**config.mk**
```make
export PLATFORM = asap7
export DESIGN_NAME = dfr_sequencer_flat
export DESIGN_NICKNAME = d
export VERILOG_FILES = /design/src/rtl/dfr_pkg.sv /design/src/rtl/dfr_sequencer_if.sv /design/src/rtl/dfr_nested_counter.sv /design/src/rtl/dfr_sequencer.sv /design/src/flat_wrapper.sv
export SDC_FILE = /design/constraint.sdc
export NUM_CORES = 1
export LEC_CHECK = 0
export BUFFER_PORTS_ARGS = -buffer_cell BUFx2_ASAP7_75t_R
export CAP_MARGIN = 5
export CELL_PAD_IN_SITES_DETAIL_PLACEMENT = 0
export CELL_PAD_IN_SITES_GLOBAL_PLACEMENT = 1
export CORE_ASPECT_RATIO = 0.7
export CORE_MARGIN = 0.5
export CORE_UTILIZATION = 48
export CORNER = BC
export DETAILED_ROUTE_END_ITERATION = 7
export GPL_TIMING_DRIVEN = 1
export PLACE_DENSITY = 0.94
export SYNTH_ARGS = -nofsm -noshare
export SYNTH_HDL_FRONTEND = slang
export SYNTH_HIERARCHICAL = 1
export SYNTH_MINIMUM_KEEP_SIZE = 0
export SYNTH_SLANG_ARGS = --single-unit
```
**constraint.sdc**
```tcl
# times in ps, capacitances in fF
create_clock -name S_AXI_ACLK -period 715 [get_ports S_AXI_ACLK]
set_input_delay 0 -clock S_AXI_ACLK [delete_from_list [all_inputs] [get_ports S_AXI_ACLK]]
set_output_delay 0 -clock S_AXI_ACLK [all_outputs]
set_load 1 [all_outputs]
```
**src/rtl/dfr_pkg.sv**
```systemverilog
// Shared types for the DFR run sequencer, reservoir datapath and readout.
package dfr_pkg;

  // Run phase as seen by the datapath and readout blocks.
  typedef enum logic [1:0] {
    PHASE_IDLE  = 2'd0,
    PHASE_INIT  = 2'd1,
    PHASE_TRAIN = 2'd2,
    PHASE_TEST  = 2'd3
  } phase_t;

  // Sequencer FSM states.
  typedef enum logic [2:0] {
    S_IDLE = 3'd0,
    S_LOAD = 3'd1,
    S_STEP = 3'd2,
    S_NEXT = 3'd3,
    S_DONE = 3'd4
  } state_t;

  // First phase after cur whose sample count is nonzero; PHASE_IDLE if none is left.
  function automatic phase_t next_phase(input phase_t cur, input logic init_nz,
                                        input logic train_nz, input logic test_nz);
    phase_t np;
    np = PHASE_IDLE;
    case (cur)
      PHASE_IDLE: begin
        if (init_nz)       np = PHASE_INIT;
        else if (train_nz) np = PHASE_TRAIN;
        else if (test_nz)  np = PHASE_TEST;
      end
      PHASE_INIT: begin
        if (train_nz)      np = PHASE_TRAIN;
        else if (test_nz)  np = PHASE_TEST;
      end
      PHASE_TRAIN: begin
        if (test_nz)       np = PHASE_TEST;
      end
      default:             np = PHASE_IDLE;
    endcase
    return np;
  endfunction

endpackage

```
**src/rtl/dfr_sequencer_if.sv**
```systemverilog
// Sequencer <-> reservoir datapath signals.
// Handshake: step_req rises when a step is issued and stays high until the cycle in
// which step_ack is also high; that cycle completes the step. step_ack while step_req
// is low has no effect. sample_load is a single-cycle strobe qualified by
// sample_mem_addr in the same cycle. capture_en marks steps whose state is recorded.
interface dfr_sequencer_if #(
  parameter int ADDR_W = 16
);
  logic              sample_load;
  logic [ADDR_W-1:0] sample_mem_addr;
  logic              step_req;
  logic              step_ack;
  logic              capture_en;

  modport master (
    output sample_load, sample_mem_addr, step_req, capture_en,
    input  step_ack
  );

  modport slave (
    input  sample_load, sample_mem_addr, step_req, capture_en,
    output step_ack
  );
endinterface

```
**src/rtl/dfr_nested_counter.sv**
```systemverilog
// Step-within-sample / sample-within-phase counter pair with captured limits.
module dfr_nested_counter #(
  parameter int CNT_W = 32
) (
  input  logic             S_AXI_ACLK,
  input  logic             S_AXI_ARESETN,
  input  logic             clear,
  input  logic             set_steps,
  input  logic [CNT_W-1:0] steps_in,
  input  logic             start_phase,
  input  logic [CNT_W-1:0] samples_in,
  input  logic             inc_step,
  input  logic             inc_sample,
  output logic [CNT_W-1:0] step_idx,
  output logic [CNT_W-1:0] sample_idx,
  output logic             last_step,
  output logic             last_sample
);
  localparam logic [CNT_W-1:0] ONE = CNT_W'(1);

  logic [CNT_W-1:0] step_lim_q;
  logic [CNT_W-1:0] sample_lim_q;

  // Limits: steps captured once per run (0 means 1), samples once per phase.
  always_ff @(posedge S_AXI_ACLK or negedge S_AXI_ARESETN) begin
    if (!S_AXI_ARESETN) begin
      step_lim_q   <= '0;
      sample_lim_q <= '0;
    end else if (clear) begin
      step_lim_q   <= '0;
      sample_lim_q <= '0;
    end else begin
      if (set_steps)   step_lim_q   <= (steps_in == '0) ? ONE : steps_in;
      if (start_phase) sample_lim_q <= samples_in;
    end
  end

  // Index counters: a new sample restarts the step index, a new phase restarts both.
  always_ff @(posedge S_AXI_ACLK or negedge S_AXI_ARESETN) begin
    if (!S_AXI_ARESETN) begin
      step_idx   <= '0;
      sample_idx <= '0;
    end else if (clear || start_phase) begin
      step_idx   <= '0;
      sample_idx <= '0;
    end else if (inc_sample) begin
      step_idx   <= '0;
      sample_idx <= sample_idx + ONE;
    end else if (inc_step) begin
      step_idx   <= step_idx + ONE;
    end
  end

  // idx < lim always holds while counting, so idx + 1 cannot wrap.
  assign last_step   = (step_idx + ONE) >= step_lim_q;
  assign last_sample = (sample_idx + ONE) >= sample_lim_q;

endmodule

```
**src/rtl/dfr_sequencer.sv**
```systemverilog
// Sequences one DFR run through INIT, TRAIN and TEST phases of sample loads and steps.
module dfr_sequencer
  import dfr_pkg::*;
#(
  parameter int ADDR_W = 16,
  parameter int CNT_W  = 32
) (
  input  logic               S_AXI_ACLK,
  input  logic               S_AXI_ARESETN,
  input  logic               start,
  input  logic               abort,
  input  logic [CNT_W-1:0]   num_init_samples,
  input  logic [CNT_W-1:0]   num_train_samples,
  input  logic [CNT_W-1:0]   num_test_samples,
  input  logic [CNT_W-1:0]   num_steps_per_sample,
  output logic               busy,
  output logic               done,
  output phase_t             phase,
  output logic [CNT_W-1:0]   sample_idx,
  output logic [CNT_W-1:0]   step_idx,
  output state_t             state_dbg,
  dfr_sequencer_if.master    dp
);
  state_t            state_q, state_d;
  phase_t            phase_q, phase_d;
  logic [ADDR_W-1:0] addr_q;
  logic [CNT_W-1:0]  init_q, train_q, test_q;
  logic [CNT_W-1:0]  c_init, c_train, c_test, np_cnt;
  phase_t            np;
  logic              latch, clr, set_steps, start_phase, inc_step, inc_sample;
  logic              addr_clr, addr_inc, last_step, last_sample;

  dfr_nested_counter #(.CNT_W(CNT_W)) u_cnt (
    .S_AXI_ACLK    (S_AXI_ACLK),
    .S_AXI_ARESETN (S_AXI_ARESETN),
    .clear         (clr),
    .set_steps     (set_steps),
    .steps_in      (num_steps_per_sample),
    .start_phase   (start_phase),
    .samples_in    (np_cnt),
    .inc_step      (inc_step),
    .inc_sample    (inc_sample),
    .step_idx      (step_idx),
    .sample_idx    (sample_idx),
    .last_step     (last_step),
    .last_sample   (last_sample)
  );

  // Phase lookahead: live inputs while idle, captured counts once running.
  always_comb begin
    c_init  = (state_q == S_IDLE) ? num_init_samples  : init_q;
    c_train = (state_q == S_IDLE) ? num_train_samples : train_q;
    c_test  = (state_q == S_IDLE) ? num_test_samples  : test_q;
    np      = next_phase((state_q == S_IDLE) ? PHASE_IDLE : phase_q,
                         c_init != '0, c_train != '0, c_test != '0);
    case (np)
      PHASE_INIT:  np_cnt = c_init;
      PHASE_TRAIN: np_cnt = c_train;
      PHASE_TEST:  np_cnt = c_test;
      default:     np_cnt = '0;
    endcase
  end

  // Next-state and control decode; abort outranks everything outside IDLE.
  always_comb begin
    state_d     = state_q;
    phase_d     = phase_q;
    latch       = 1'b0;
    clr         = 1'b0;
    set_steps   = 1'b0;
    start_phase = 1'b0;
    inc_step    = 1'b0;
    inc_sample  = 1'b0;
    addr_clr    = 1'b0;
    addr_inc    = 1'b0;
    if (state_q != S_IDLE && abort) begin
      state_d  = S_IDLE;
      phase_d  = PHASE_IDLE;
      clr      = 1'b1;
      addr_clr = 1'b1;
    end else begin
      case (state_q)
        S_IDLE: begin
          if (start && !abort) begin
            latch     = 1'b1;
            set_steps = 1'b1;
            addr_clr  = 1'b1;
            if (np == PHASE_IDLE) begin
              state_d = S_DONE;
            end else begin
              phase_d     = np;
              start_phase = 1'b1;
              state_d     = S_LOAD;
            end
          end
        end
        S_LOAD: state_d = S_STEP;
        S_STEP: if (dp.step_ack) state_d = S_NEXT;
        S_NEXT: begin
          if (!last_step) begin
            inc_step = 1'b1;
            state_d  = S_STEP;
          end else if (!last_sample) begin
            inc_sample = 1'b1;
            addr_inc   = 1'b1;
            state_d    = S_LOAD;
          end else if (np != PHASE_IDLE) begin
            phase_d     = np;
            start_phase = 1'b1;
            addr_inc    = 1'b1;
            state_d     = S_LOAD;
          end else begin
            phase_d  = PHASE_IDLE;
            clr      = 1'b1;
            addr_clr = 1'b1;
            state_d  = S_DONE;
          end
        end
        S_DONE: begin
          clr      = 1'b1;
          addr_clr = 1'b1;
          state_d  = S_IDLE;
        end
        default: begin
          phase_d = PHASE_IDLE;
          clr     = 1'b1;
          state_d = S_IDLE;
        end
      endcase
    end
  end

  // State, phase, global sample address and captured phase counts.
  always_ff @(posedge S_AXI_ACLK or negedge S_AXI_ARESETN) begin
    if (!S_AXI_ARESETN) begin
      state_q <= S_IDLE;
      phase_q <= PHASE_IDLE;
      addr_q  <= '0;
      init_q  <= '0;
      train_q <= '0;
      test_q  <= '0;
    end else begin
      state_q <= state_d;
      phase_q <= phase_d;
      if (addr_clr)      addr_q <= '0;
      else if (addr_inc) addr_q <= addr_q + 1'b1;
      if (latch) begin
        init_q  <= num_init_samples;
        train_q <= num_train_samples;
        test_q  <= num_test_samples;
      end
    end
  end

  assign busy               = (state_q != S_IDLE);
  assign done               = (state_q == S_DONE);
  assign phase              = phase_q;
  assign state_dbg          = state_q;
  assign dp.sample_load     = (state_q == S_LOAD);
  assign dp.step_req        = (state_q == S_STEP);
  assign dp.sample_mem_addr = addr_q;
  assign dp.capture_en      = (state_q == S_STEP) &&
                              (phase_q == PHASE_TRAIN || phase_q == PHASE_TEST);

endmodule

```
**src/flat_wrapper.sv**
```systemverilog
// flat-port wrapper written by rule: the top's interface ports become plain ports
module dfr_sequencer_flat import dfr_pkg::*;
#(
  parameter int ADDR_W = 16,
  parameter int CNT_W  = 32
)
  (S_AXI_ACLK, S_AXI_ARESETN, start, abort, num_init_samples, num_train_samples, num_test_samples, num_steps_per_sample, busy, done, phase, sample_idx, step_idx, state_dbg, dp_sample_load, dp_sample_mem_addr, dp_step_req, dp_capture_en, dp_step_ack);
  dfr_sequencer_if #(.ADDR_W(ADDR_W)) dp_i ();
  input  logic S_AXI_ACLK;
  input  logic S_AXI_ARESETN;
  input  logic start;
  input  logic abort;
  input  logic [CNT_W-1:0] num_init_samples;
  input  logic [CNT_W-1:0] num_train_samples;
  input  logic [CNT_W-1:0] num_test_samples;
  input  logic [CNT_W-1:0] num_steps_per_sample;
  output logic busy;
  output logic done;
  output phase_t phase;
  output logic [CNT_W-1:0] sample_idx;
  output logic [CNT_W-1:0] step_idx;
  output state_t state_dbg;
  output wire logic [$bits(dp_i.sample_load)-1:0] dp_sample_load;
  output wire logic [$bits(dp_i.sample_mem_addr)-1:0] dp_sample_mem_addr;
  output wire logic [$bits(dp_i.step_req)-1:0] dp_step_req;
  output wire logic [$bits(dp_i.capture_en)-1:0] dp_capture_en;
  input wire logic [$bits(dp_i.step_ack)-1:0] dp_step_ack;
  assign dp_sample_load = dp_i.sample_load;
  assign dp_sample_mem_addr = dp_i.sample_mem_addr;
  assign dp_step_req = dp_i.step_req;
  assign dp_capture_en = dp_i.capture_en;
  assign dp_i.step_ack = dp_step_ack;
  dfr_sequencer #(.ADDR_W(ADDR_W), .CNT_W(CNT_W)) u_core (.S_AXI_ACLK(S_AXI_ACLK), .S_AXI_ARESETN(S_AXI_ARESETN), .start(start), .abort(abort), .num_init_samples(num_init_samples), .num_train_samples(num_train_samples), .num_test_samples(num_test_samples), .num_steps_per_sample(num_steps_per_sample), .busy(busy), .done(done), .phase(phase), .sample_idx(sample_idx), .step_idx(step_idx), .state_dbg(state_dbg), .dp(dp_i));
endmodule
```
### Word level (Yosys, flattened, before mapping)

Cells that the tools add are included.

* bits in registers: 245
* output and inout port bits: 90
* word-level logic and storage cells: 120

* add/sub/neg operators: 3
* $lt $le $gt $ge: 2
* equality and inequality tests: 17
* muxes and demuxes: 64
* reductions and logical operators: 24

Operator list (number)
* 32-bit 2-to-1 mux: 13
* 32-bit one-hot mux with 3 select lines: 1
* 32-bit nonzero test: 3
* 32-bit by 1-bit adder with 32-bit output, second input constant: 2
* 32-bit >= comparator: 2
* 32-bit logical NOT: 1
* 16-bit 2-to-1 mux: 2
* 1-bit 2-to-1 mux: 25
* 3-bit 2-to-1 mux: 7
* 2-bit 2-to-1 mux: 10
* 16-bit by 1-bit adder with 16-bit output, second input constant: 1
* 2-bit one-hot mux with 3 select lines: 2
* 3-bit one-hot mux with 4 select lines: 1
* 2-bit == test, second input constant: 5
* 2-bit nonzero test: 5
* 3-bit by 1-bit != test with 1-bit output, second input constant: 3
* 3-bit by 2-bit == test with 1-bit output, second input constant: 2
* 3-bit != test, second input constant: 2
* 3-bit nonzero test: 2
* 3-bit OR reduction: 2
* 5-bit AND reduction: 1
* 2-bit by 1-bit == test with 1-bit output, second input constant: 2
* 2-bit logical NOT: 2
* 1-bit one-hot mux with 2 select lines: 2
* 9 further kinds: 12

### Logic depth before layout (Yosys ltp)

* depth after elaboration: 15
* gate-level depth with buffers: 21

### Hierarchy

Netlist, hierarchy kept.

By module, submodules not included
* dfr_nested_counter: times used 1, cells an instance 930, area each 128.829 sq um, sequential area each 48.522 sq um
* dfr_sequencer: times used 1, cells an instance 842, area each 111.974 sq um, sequential area each 44.352 sq um

### Worst setup path before layout

No wires, ideal clock.

* path type: register -> register
* from: register u_core.u_cnt.step_idx[5]
* to: register u_core.u_cnt.step_idx[25]
* library setup time: 5.9 ps
* arrival: 527.2 ps
* data required time: 709.1 ps
* path slack: 181.9 ps
* cell stages (with the launch flop): 22
* clock period less this slack: 533.1 ps
* cells stage by stage: DFFASRHQNx1 BUFx6f OR4x1 BUFx6f OR4x2 OR4x1 BUFx6f OR3x2 XNOR2x1 XOR2x2 AND4x1 OA211x2 AO21x2 INVx1 OR4x1 OR4x1 OA211x2 INVx2 NOR2x1 AND2x2 BUFx2 OA211x2

* longest elaborated chain between the ends: 7
* elaborated cells on any way between the ends: 19
* those cells by class: add/sub: 1; order compare: 1; mux: 15; reduce/logical: 2

RTL lines
* start: declaration: RTL line dfr_nested_counter.sv:14 `output logic [CNT_W-1:0] step_idx,`
* start signal: assignment: RTL line dfr_nested_counter.sv:50 `step_idx <= step_idx + ONE;`
* 32-bit by 1-bit adder with 32-bit output *: RTL line dfr_nested_counter.sv:55 `assign last_step = (step_idx + ONE) >= step_lim_q;`
* 32-bit >= comparator *: RTL line dfr_nested_counter.sv:55
* via u_core.last_step: RTL line dfr_sequencer.sv:31 `logic addr_clr, addr_inc, last_step, last_sample;`
* 1-bit 2-to-1 mux *: RTL line dfr_sequencer.sv:100 `if (!last_step) begin`
* 1-bit one-hot mux with 2 select lines *: RTL line dfr_sequencer.sv:82 `case (state_q)`
* 1-bit 2-to-1 mux *: RTL line dfr_sequencer.sv:76 `if (state_q != S_IDLE && abort) begin`
* via u_core.clr: RTL line dfr_sequencer.sv:30 `logic latch, clr, set_steps, start_phase, inc_step, inc_sample;`
* 1-bit logical OR *: RTL line dfr_nested_counter.sv:43 `end else if (clear || start_phase) begin`
* 3-bit nonzero test (no source line) / 32-bit 2-to-1 mux (equally long branches)

Mark *: on every way through the listed nets, which the timed path passes. The rest lies on a longest branch. The select of a mux whose other input is x is not followed.
A chain may end at the register's enable or synchronous reset.

### Final worst setup path

* from: register u_core.u_cnt.step_idx[5]
* to: register u_core.u_cnt.step_idx[31]

* longest elaborated chain between the ends: 7
* elaborated cells on any way between the ends: 19
* those cells by class: add/sub: 1; order compare: 1; mux: 15; reduce/logical: 2

RTL lines
* 32-bit by 1-bit adder with 32-bit output *: RTL line dfr_nested_counter.sv:55
* 32-bit >= comparator *: RTL line dfr_nested_counter.sv:55
* via u_core.last_step: RTL line dfr_sequencer.sv:31
* 1-bit 2-to-1 mux *: RTL line dfr_sequencer.sv:100
* 1-bit 2-to-1 mux *: RTL line dfr_sequencer.sv:82
* 1-bit 2-to-1 mux *: RTL line dfr_sequencer.sv:76
* via u_core.inc_sample: RTL line dfr_sequencer.sv:30
* 32-bit 2-to-1 mux: RTL line dfr_nested_counter.sv:46 `end else if (inc_sample) begin`
* 32-bit 2-to-1 mux: RTL line dfr_nested_counter.sv:43

Marked as above.

==> key figures <==
GRT
  • First-pass GRT wire length: 10.2 mm
  • Vias in the first global route: 19.2k
  • Gr ovfl total: 0
  • Total Routing Usage GR: 0.144
  • Largest net degree at the start of global routing: 129

Logic synthesis
  • Syn_area_per_cell: 0.136 um^2
  • Largest family of logic cells by synthesized area: simple AND/OR/NAND/NOR gates
  • Post-synthesis simple-gate area fraction: 0.254
  • Synth async-reset ratio: 1.00
  • Synth Flop Type: DFFASRHQNx1
  • Synth Cell Area: 241 um^2
  • #FFs+latches synth: 245
  • Yosys Warn Count: 34
  • Netlist cell types: 48
  • Gate Count Post-Synth: 1,772
  • Xor-xnor portion of the synthesized cell area: 0.0467
  • Seq/Total Area, Yosys: 0.386
  • Compound-Gate Fraction of Synth Area: 0.245
  • Adder-Cell Fraction of Synth Area: 0.00654

Route
  • Routed WL per cell: 2.45 um
  • Iteration-0 DRC count of the detailed router: 819
  • Via density: 7.82
  • 1st-pass router iterations: 7
  • DRT Wirelength: 7.10 mm
  • Vias post-DR: 22.7k
  • # DRC: 0
  • DRT antenna net count: 0

Die
  • Die width: 27.8 um
  • Starting Density: 0.484
  • Ports: 223
  • Row Count: 69
  • DIE HEIGHT: 19.7 um
  • Core area: 498 um^2
  • Area of the die: 548 um^2

STA
  • Part of the cycle the worst path needs: 0.909
  • Slew headroom: 0.350
  • Final TNS setup: 0 ps
  • RSZ-0062 raised after global routing: false
  • Slew of the pin with the lowest slew margin: 208 ps
  • Min Tclk post-route: 650 ps
  • Max Slew Vio Count: 0
  • Peak Freq: 1540 MHz
  • Hold WS: -0.811 ps
  • Final Hold Fails: 2
  • Worst Skew: 5.92 ps
  • Final setup viols: 0

Run status
  • Status: finished with violations
  • Failing checks: hold timing

Critical path
  • CP Data Required Time: 771 ps
  • Worst reg2reg startpoint: u_core/u_cnt/step_idx[5]$_DFFE_PN0P_
  • CP arrival: 706 ps
  • CP endpoint kind: flip-flop
  • Reg-to-reg endpoint: u_core/u_cnt/step_idx[31]$_DFFE_PN0P_
  • Worst Path Max Fanout: 31
  • CP Launch Type: flip-flop
  • Crit Path Class: flip-flop to flip-flop
  • Register-to-Register Path Depth: 16
  • Reg2reg setup slack: 65 ps

Pwr
  • Pwr Total: 2.35 mW
  • Pleak: 163 nW
  • Worst vdd ir: 2830 uV
  • Power per cell area: 7520 mW/mm^2

Cells and area
  • Share of layout cells above drive strength 1: 0.437
  • Final Cell Area: 313 um^2
  • Non-filler cells, final: 2,898
  • Most common cell after layout, fill and taps aside: BUFx2
  • Area grow syn2layout: 29.8%
  • Layout fillers: 2,379
  • Final core utilization: 0.628
  • # nets final: 2,852
  • Diodes inserted: 0
  • Commonest cells after routing, fill and taps aside: BUFx2 (789), DFFASRHQNx1 (245), TIEHIx1 (245), AO21x1 (226), NOR2x1 (200)

Clocking
  • Clock Latency Late Sink: 65 ps
  • CTS Buf Count: 15
  • Root Driver: BUFx8
  • Post-CTS setup buffers: 0
  • CTS tree: built
  • CTS Sinks: 245
  • Clock transition at path regs: 13 ps
  • H-tree depth: 1
  • Clock buffer depth: 3

Placed design
  • Placed cell areas: 265 um^2
  • Port Buffers: 222
  • Routability-driven placement congestion ratio: 0.600
  • Placed instance count: 2,308
  • Hpwl dp: 4.45 mm

Worst hold path
  • Worst hold path class: input port to asynchronous set/reset pin

Run
  • Maxcap violations: 0
-- worst max-delay path by stage --
stage,cells past startpoint,end,slack (ps),start
after global routing,16,u_core/u_cnt/step_idx[30]$_DFFE_PN0P_,54,u_core/u_cnt/step_idx[4]$_DFFE_PN0P_
final,16,u_core/u_cnt/step_idx[31]$_DFFE_PN0P_,65,u_core/u_cnt/step_idx[5]$_DFFE_PN0P_
after CTS,16,u_core/u_cnt/step_idx[25]$_DFFE_PN0P_,85,u_core/u_cnt/step_idx[4]$_DFFE_PN0P_
after floorplan,21,u_core/u_cnt/step_idx[25]$_DFFE_PN0P_,182,u_core/u_cnt/step_idx[5]$_DFFE_PN0P_
after global placement,16,u_core/u_cnt/step_idx[24]$_DFFE_PN0P_,97,u_core/u_cnt/step_idx[4]$_DFFE_PN0P_
after detailed placement,16,u_core/u_cnt/step_idx[25]$_DFFE_PN0P_,89,u_core/u_cnt/step_idx[4]$_DFFE_PN0P_
-- layout make-up --
cell class              count  area (um^2)  share of cell area
clock inverters             1        0.350             0.00112
repair buffers            806         59.7               0.191
flip-flops and latches    245         92.9               0.297
clock buffers              22         5.35              0.0171
well taps                 173         5.04              0.0161
tie cells                 245         10.7              0.0343
multi-input cells        1285          133               0.426
inverters                 121         5.37              0.0172
-- Yosys cell counts, drive strengths merged (9+ instances only) --
cell	n	area share
AOI21	17	0.0082
NAND3	9	0.0060
OR2	26	0.0096
OAI21	25	0.012
XNOR2	53	0.035
AO22	17	0.0093
AO221	38	0.023
AO32	10	0.0048
OA21	39	0.017
OR4	58	0.025
AND4	34	0.014
AND2	32	0.012
DFFASRHQN	245	0.39
XOR2	17	0.011
NOR2	200	0.073
NAND2	157	0.057
OA211	154	0.075
AO21	228	0.083
OR3	56	0.021
OR5	24	0.012
AND3	51	0.019
INV	121	0.022
MAJ	12	0.0065
BUF	119	0.039
-- kinds of logic after synthesis --
kind of cell    after synthesis
flops                       245
fa+ha+maj                    12
other cells                   2
buf+inv                     240
xor+xnor                     70
compound gates              546
simple gates                657
-- metal layers --
layer	part of all wire	wire (um)	global-route usage	vias to the layer above
M4	0.16	1160	0.0394	316
M7	0.00099	7	0	-
M2	0.31	2210	0.358	12100
M5	0.035	245	0.0273	8
M3	0.49	3460	0.284	2269
M6	0.0011	8	0	4
M1	-	-	-	7965
-- stage by stage --
step | hold slack [ps] | setup slack, ps
global placement | 17.2 | 96.9
detailed placement | 17.6 | 89.0
CTS | -15.7 | 85.3
floorplan | -16.9 | 182
finish | -0.811 | 65.4
global route | -0.333 | 54.3
-- state kept, by name (all words and copies together), names as in the netlist --
name / flops
u_core/dp.sample_mem_addr: 16
u_core/init_q: 32
u_core/phase: 2
u_core/state_dbg: 3
u_core/test_q: 32
u_core/train_q: 32
u_core/u_cnt/sample_idx: 32
u_core/u_cnt/sample_lim_q: 32
u_core/u_cnt/step_idx: 32
u_core/u_cnt/step_lim_q: 32
-- where the power goes --
group	leakage, nW	internal [mW]	total [mW]	switching (mW)
registers	26.8	0.616	0.810	0.194
logic	131	0.632	1.14	0.508
clock network	5.36	0.208	0.398	0.190
-- worst max-delay path: stages (launching register included) --
cell         delay, ps
DFFASRHQNx1         65
OR4x1               53
OR4x2               47
OR4x1               54
OR3x2               41
XNOR2x1             23
XOR2x2              27
AND4x1              23
OA211x2             20
AO21x2              19
INVx1               10
OR4x1               41
OR3x1               24
INVx1                8
INVx1               47
AND2x2              61
OA211x2             46
-- timing repair --
item,CTS,global route
hold buffers,467,99
endpoints found under the hold margin,259,90
setup endpoints to repair,0,0
No activity file was read; power rests on OpenSTA's default activity.
